## src/rtl/dma_count_reg.sv

```systemverilog
`default_nettype none
// ============================================================================
// Module   : dma_count_reg
// Purpose  : Counting register for the Am2940 DMA datapath. Holds a
//            programmable initial value next to a working counter that steps
//            up or down once per enabled cycle. The counter can be reloaded
//            from the initial value without a bus write. Terminal-count and
//            sticky wrap flags feed the DMA done logic.
// Ports    : clk     - system clock, rising edge
//            rst_n   - asynchronous active-low reset
//            di      - parallel load data (WIDTH)
//            plwr    - parallel load strobe (writes initial reg and counter)
//            reinit  - copy initial register into working counter
//            cnt_en  - count enable, one step per cycle
//            cnt_up  - direction, 1 = up, 0 = down
//            cnt_q   - working counter (registered)
//            init_q  - initial register (registered)
//            tc      - terminal count (combinational)
//            wrap    - sticky wrap flag (registered)
// Revision : 1.0 - initial release
// ============================================================================
module dma_count_reg #(
   parameter int          WIDTH     = 8,
   parameter int unsigned RESET_VAL = 0
) (
   input  logic             clk,
   input  logic             rst_n,
   input  logic [WIDTH-1:0] di,
   input  logic             plwr,
   input  logic             reinit,
   input  logic             cnt_en,
   input  logic             cnt_up,
   output logic [WIDTH-1:0] cnt_q,
   output logic [WIDTH-1:0] init_q,
   output logic             tc,
   output logic             wrap
);

   // Reset value truncated to the register width.
   localparam logic [WIDTH-1:0] c_reset_val = WIDTH'(RESET_VAL);
   localparam logic [WIDTH-1:0] c_one       = WIDTH'(1);

   logic [WIDTH-1:0] r_cnt;
   logic [WIDTH-1:0] r_init;
   logic             r_wrap;

   logic             w_all_ones;
   logic             w_zero;

   assign w_all_ones = &r_cnt;
   assign w_zero     = ~|r_cnt;

   // tc anticipates the wrap: the next enabled step in the current direction
   // would cross the all-ones/zero boundary. It ignores cnt_en on purpose.
   assign tc = cnt_up ? w_all_ones : w_zero;

   // Command priority: plwr > reinit > cnt_en > hold.
   always_ff @(posedge clk or negedge rst_n) begin
      if (!rst_n) begin
         r_cnt  <= c_reset_val;
         r_init <= c_reset_val;
         r_wrap <= 1'b0;
      end else if (plwr) begin
         r_cnt  <= di;
         r_init <= di;
         r_wrap <= 1'b0;
      end else if (reinit) begin
         r_cnt  <= r_init;
         r_wrap <= 1'b0;
      end else if (cnt_en) begin
         if (cnt_up) begin
            r_cnt <= r_cnt + c_one;
            if (w_all_ones) begin
               r_wrap <= 1'b1;
            end
         end else begin
            r_cnt <= r_cnt - c_one;
            if (w_zero) begin
               r_wrap <= 1'b1;
            end
         end
      end
   end

   assign cnt_q  = r_cnt;
   assign init_q = r_init;
   assign wrap   = r_wrap;

endmodule
`default_nettype wire

```

## config.mk

```make
export PLATFORM = asap7
export DESIGN_NAME = dma_count_reg
export DESIGN_NICKNAME = d
export VERILOG_FILES = /design/src/rtl/dma_count_reg.sv
export SDC_FILE = /design/constraint.sdc
export NUM_CORES = 1
export LEC_CHECK = 0
export ABC_AREA = 1
export BUFFER_PORTS_ARGS = -buffer_cell BUFx4_ASAP7_75t_R
export CORE_UTILIZATION = 42
export CORNER = BC
export CTS_CLUSTER_SIZE = 12
export DETAILED_ROUTE_END_ITERATION = 10
export PLACE_DENSITY = 0.67
export SLEW_MARGIN = 30
export SYNTH_ARGS = -nofsm -noshare
export SYNTH_HDL_FRONTEND = slang
export SYNTH_SLANG_ARGS = --single-unit
```

## constraint.sdc

```tcl
# times in ps, capacitances in fF
create_clock -name clk -period 450 [get_ports clk]
set_input_delay 135 -clock clk [delete_from_list [all_inputs] [get_ports clk]]
set_output_delay 135 -clock clk [all_outputs]
set_load 2 [all_outputs]
```

==> results.toml, run 1 <==
[route]
ant_nets = 0
routed_wl_um = 375
drt-m2-wl_um = 147
drtIter0Drc = 37
routedWlPerCell_um = 1.512
post_drt_via_cell_ratio = 5.899
m4_length_um = 34
route.detailed.drc = 0
vias = 1463
first_pass_iters = 2
route.m3.wl_um = 177

[setup_path]
crit_start = "cnt_up"
cp_cell_sequence = "BUFx4 > INVx1 > NOR2x1 > AND4x1 > OR2x2 > BUFx4"
cp-end-kind = "primary output"
slowest_stage = "AND4x1"
endpoint = "tc"
path_max_fanout = 13
reg2reg_slack_ps = 263
cp_data_arrival_time_ps = 258
critical-path-max-stage-delay_ps = 28
cp_common_cell = "BUFx4"
path_depth = 6
r2r_cells = 5
crit_buf_inv = 3
required_ps = 315
r2r-start = "cnt_q[2]"
cp_top_family = "buffers and inverters"
critPathKind = "in2out"
cp-start-kind = "primary input"
r2r-end = "cnt_q[3]"

[layout]
design_area_sq_um = 24.29
areaGrowthSynthToFinish_pct = 24.80
num_antenna_cells = 0
fin_nets = 216
drive_above_1_share = 0.3200

[synth]
synth_compound_area_frac = 0.2944
synth_area_sq_um = 19.46
synth_xor_area_frac = 0.05169
ys_types = 29
synthCells = 155
yosysSeqAreaShare = 0.3311
synthAdderAreaFrac = 0.02397
ys_ff_latch = 17
yosysWarnings = 1
synthSimpleGateAreaFrac = 0.1880
synth.avg_cell_area_sq_um = 0.1256
synth_comb_area_leader = "compound AO/OA/AOI/OAI gates"

[power_and_ir_drop]
leakage_nw = 12.04
powerDensity_mw_per_mm2 = 7438
pwr-share-seq = 0.351
p_int_mw = 0.1072
clockPowerShare = 0.168
switching_share = 0.4065
vdd.ir_drop.worst_uv = 1151
p_sw_mw = 0.07344
finalPower_mw = 0.1807
pwr-share-comb = 0.481

[timing]
post-route-period-util = 0.8741
hold_slack_ps = 40.42
worst_pin_slew_ps = 72.89
setup-tns-final_ps = 0
hold_viol_final = 0
rsz0062_at_grt = "false"
slew-limit-headroom = 0.7722
min_period_ps = 393.3
setup_viol = 0
finClkSkew_ps = 2.156
setup_ws_ps = 56.65
slew_violations = 0
timing.fmax_mhz = 2542

[clock_network]
root_buffer = "BUFx2"
insertion_delay_ps = 33
postCtsSetupRepairBufs = 0
cts_resized = 0
htreeDepth = 1
cts_hold_buffers = 0
cts_tree = "built"
cts.sinks = 17
cts_buffer_depth = 2
numCtsBuffers = 3
path_clk_slew_ps = 23

[min_path]
hold_path.class = "reg2reg"

[floorplan]
die_area_sq_um = 77.56
die_h_um = 8.807
start_util = 0.4450
rows = 24
die_w_um = 8.807
core_sq_um = 43.74
ios = 32

[placed_design]
io_buffers = 31
place_area_sq_um = 24.00
dp_hpwl_um = 301.8
place_congestion = 0.4935
pre_cts_ws_ps = 59.24

[grt]
grt_max_degree = 20
grtUsageTotal = 0.06437
overflow = 0
grt_pass1_wl_um = 637
grt_pass1_vias = 1437

[flow_run]
maxCapViolCount = 0

[outcome]
outcome = "finished clean"
## cell families after synthesis
group / count (synthesis)
DFF: 17
xor gates and xnor gates: 6
and+or+nand+nor: 40
other: 1
AOI/OAI and AO/OA: 52
buffers and inverters: 36
adders and majority gates: 3
## stage by stage
stage / std cells / util
2_1_floorplan: 171 / -
3_3_place_gp: 244 / 0.5487
3_5_place_dp: 244 / 0.5487
4_1_cts: 248 / 0.5553
5_1_grt: 248 / 0.5553
6_report: 248 / 0.5553
## worst reg2reg max path: cells and delay by family (launching register included)
kind | cells | stage delay (ps)
compound gates | 3 | 50
xor+xnor | 2 | 56
flops | 1 | 70
## flip-flops by register name (all words and copies together) (netlist names)
name / flops
cnt_q: 8
init_q: 8
wrap: 1
## final cells by class
cell class / count / area (sq um)
Tap cell: 48 / 1.400
Multi-Input combinational cell: 101 / 10.86
Tie cell: 17 / 0.7436
Clock buffer: 4 / 0.2916
Sequential cell: 17 / 6.444
Timing Repair Buffer: 31 / 3.164
Inverter: 30 / 1.385
Fill cell: 270 / 19.45
## cell usage after synthesis
| cell type | count | area, sq um |
|---|---|---|
| DFFASRHQNx1 | 17 | 6.444 |
| MAJx2 | 2 | 0.2624 |
| AOI211x1 | 1 | 0.1750 |
| XOR2x1 | 2 | 0.3499 |
| OA22x2 | 2 | 0.2916 |
| OAI21x1 | 12 | 1.400 |
| NAND2x2 | 1 | 0.1458 |
| NOR2x1 | 16 | 1.400 |
| FAx1 | 1 | 0.2041 |
| AND3x1 | 6 | 0.5249 |
| AOI21x1 | 13 | 1.516 |
| OA21x2 | 5 | 0.5103 |
| XOR2x2 | 3 | 0.4811 |
| AND4x1 | 2 | 0.2041 |
| OR2x2 | 1 | 0.08748 |
| XNOR2x1 | 1 | 0.1750 |
| TIEHIx1 | 1 | 0.04374 |
| AOI22x1 | 2 | 0.2916 |
| AND2x2 | 10 | 0.8748 |
| BUFx6f | 1 | 0.1458 |
| OAI22x1 | 1 | 0.1458 |
| AO21x1 | 16 | 1.400 |
| BUFx12f | 1 | 0.2624 |
| INVx2 | 5 | 0.2916 |
| NAND2x1 | 3 | 0.2624 |
| BUFx2 | 2 | 0.1458 |
| INVx1 | 25 | 1.094 |
| BUFx3 | 2 | 0.1750 |
| NOR3x1 | 1 | 0.1604 |
## layer usage
metal  track usage  vias up  share of wire
M5         0.02469        0          0.040
M4         0.02091       18          0.091
M3          0.1213       78           0.47
M7               0        -              0
M6               0        0              0
M2          0.1473      802           0.39
M1               -      565              -
## cell usage in the layout (no fill, tap or decap), types with 2 or more instances in the layout
| master | netlist | routed |
|---|---|---|
| AOI22x1 | 2 | 2 |
| INVx2 | 5 | 5 |
| AOI21x1 | 13 | 13 |
| AND3x1 | 6 | 6 |
| OA22x2 | 2 | 2 |
| AO21x1 | 16 | 16 |
| NAND2x1 | 3 | 3 |
| XOR2x2 | 3 | 3 |
| OA21x2 | 5 | 5 |
| OAI21x1 | 12 | 12 |
| DFFASRHQNx1 | 17 | 17 |
| XOR2x1 | 2 | 2 |
| TIEHIx1 | 1 | 17 |
| AND4x1 | 2 | 2 |
| MAJx2 | 2 | 2 |
| BUFx2 | 2 | 4 |
| AND2x2 | 10 | 10 |
| NOR2x1 | 16 | 16 |
| INVx1 | 25 | 25 |
| BUFx4 | 0 | 31 |
## power by group through the flow
stage          Combinational, mW  Clock [mW]  Sequential, mW
2_1_floorplan             0.0687           0          0.0620
3_5_place_dp              0.0871           0          0.0649
6_report                  0.0869      0.0304          0.0634
4_1_cts                   0.0874      0.0310          0.0635
3_3_place_gp              0.0865           0          0.0647
5_1_grt                   0.0910      0.0322          0.0640
## worst min path at each step
stage	from	cells past startpoint	slack, ps	end
2_1_floorplan	wrap	1	38	wrap
6_report	wrap	1	40	wrap
3_5_place_dp	wrap	1	40	wrap
3_3_place_gp	wrap	1	40	wrap
4_1_cts	wrap	1	40	wrap
5_1_grt	wrap	1	42	wrap
(Power assumes the default switching activity.)
==> run 2: changes to the inputs <==
--- a/config.mk
+++ b/config.mk
@@ -6,12 +6,12 @@
 export NUM_CORES = 1
 export LEC_CHECK = 0
 export ABC_AREA = 1
-export BUFFER_PORTS_ARGS = -buffer_cell BUFx4_ASAP7_75t_R
 export CORE_UTILIZATION = 42
 export CORNER = BC
 export CTS_CLUSTER_SIZE = 12
 export DETAILED_ROUTE_END_ITERATION = 10
-export PLACE_DENSITY = 0.67
+export DONT_BUFFER_PORTS = 1
+export PLACE_DENSITY = 0.61
 export SLEW_MARGIN = 30
 export SYNTH_ARGS = -nofsm -noshare
 export SYNTH_HDL_FRONTEND = slang
==> run 2 against run 1 <==
Sequential share of layout area grew 4.0 points. Critical endpoint unchanged. Die area unchanged. Non-clock buffer count decreased by 31. Combinational power decreased by 23%.
==> results.toml, run 2 (synthesized netlist as in run 1, its figures left out) <==
[timing]
timing.fmax_mhz = 2932
rsz0062_at_grt = "false"
post-route-period-util = 0.7578
hold_viol_final = 0
worst_pin_slew_ps = 70.74
setup_viol = 0
finClkSkew_ps = 2.404
slew_violations = 0
setup-tns-final_ps = 0
min_period_ps = 341.0
slew-limit-headroom = 0.7789

[setup_path]
critPathKind = "in2out"
critical-path-max-stage-delay_ps = 27
required_ps = 315
slowest_stage = "AND4x1"
cp_data_arrival_time_ps = 206
cp-end-kind = "primary output"
cp_top_family = "simple AND/OR/NAND/NOR gates"
path_max_fanout = 13
crit_buf_inv = 1
cp-start-kind = "primary input"
cp_cell_sequence = "INVx1 > NOR2x1 > AND4x1 > OR2x2"

[route]
first_pass_iters = 2
drtIter0Drc = 49
routed_wl_um = 369
route.detailed.drc = 0
ant_nets = 0
post_drt_via_cell_ratio = 6.092
vias = 1322
routedWlPerCell_um = 1.700

[clock_network]
insertion_delay_ps = 33
postCtsSetupRepairBufs = 0
numCtsBuffers = 3
cts_tree = "built"
cts_hold_buffers = 0
root_buffer = "BUFx2"
cts_buffer_depth = 2
cts.sinks = 17
cts_resized = 0
htreeDepth = 1
path_clk_slew_ps = 22

[min_path]
hold_path.class = "reg2reg"

[power_and_ir_drop]
powerDensity_mw_per_mm2 = 7610
p_int_mw = 0.09403
leakage_nw = 9.660
pwr-share-comb = 0.418
clockPowerShare = 0.188
pwr-share-seq = 0.393
p_sw_mw = 0.06673
vdd.ir_drop.worst_uv = 1412
switching_share = 0.4151

[layout]
multi_input_area_sq_um = 10.86
ff_latch_area_sq_um = 6.444
layout_common_cells = "25 x INVx1, 17 x DFFASRHQNx1, 17 x TIEHIx1, 16 x NOR2x1, 16 x AO21x1"
design_area_sq_um = 21.13
areaGrowthSynthToFinish_pct = 8.541
drive_above_1_share = 0.1953
fin_nets = 185
num_antenna_cells = 0
n_fill_cell = 245
final_common_cell = "INVx1"

[grt]
grt_pass1_wl_um = 597
grt_pass1_vias = 1311
grt_max_degree = 20
grtUsageTotal = 0.06173
overflow = 0

[floorplan]
core_sq_um = 43.74
die_area_sq_um = 77.56
die_w_um = 8.807
start_util = 0.4450
rows = 24
die_h_um = 8.807
ios = 32

[placed_design]
place_area_sq_um = 20.83
io_buffers = 0
dp_hpwl_um = 295.1
place_congestion = 0.5039

[outcome]
outcome = "finished clean"

[flow_run]
maxCapViolCount = 0
## run 2: cell count changes in the layout (fill, tap and decap cells not counted), sizes merged
cell / delta
BUF: -31
## run 2: per-stage QoR
step / hold slack (ps) / instances / worst slack [ps] / power [mW] / utilization
4_1_cts: 40.31 / 217 / 110.2 / 0.1621 / 0.4830
3_5_place_dp: 40.04 / 213 / 110.2 / 0.1323 / 0.4763
5_1_grt: 42.08 / 217 / 106.6 / 0.1669 / 0.4830
6_report: 40.21 / 217 / 109.0 / 0.1608 / 0.4830
3_3_place_gp: 39.73 / 213 / 112.6 / 0.1317 / 0.4763
2_1_floorplan: 38.12 / 171 / 102.4 / 0.1307 / -
## run 2: power by group through the flow
| stage | clock network, mW | registers [mW] | logic [mW] |
|---|---|---|---|
| after floorplan | 0 | 0.0620 | 0.0687 |
| after CTS | 0.0311 | 0.0633 | 0.0677 |
| after detailed placement | 0 | 0.0647 | 0.0676 |
| final | 0.0303 | 0.0633 | 0.0672 |
| after global routing | 0.0325 | 0.0639 | 0.0705 |
| after global placement | 0 | 0.0647 | 0.0671 |
## run 2: final cells by class
type	count	share of cell area
multi-input combinational	101	0.5141
sequential	17	0.3050
tap	48	0.06625
inverter	30	0.06556
tie	17	0.03520
clock buffer	4	0.01380
## run 2: path summary, 6_finish.rpt
kind | startpoint | endpoint | slack [ps] | depth (start not counted)
worst min register to register | wrap | wrap | 40 | 1
min in group asynchronous | rst_n | cnt_q[3] | 81 | 0
worst max-delay path | cnt_up | tc | 109 | 4
worst max register to register | cnt_q[0] | cnt_q[3] | 259 | 6
worst min-delay path | wrap | wrap | 40 | 1
max in group asynchronous | rst_n | cnt_q[6] | 358 | 0
## run 2: layer usage
layer / vias to the layer above / routed length, um / global-route usage
M3: 78 / 175 / 0.1225
M2: 722 / 132 / 0.1269
M1: 502 / - / -
M7: - / 0 / 0
M5: 0 / 17 / 0.02301
M6: 0 / 0 / 0
M4: 20 / 43 / 0.02842
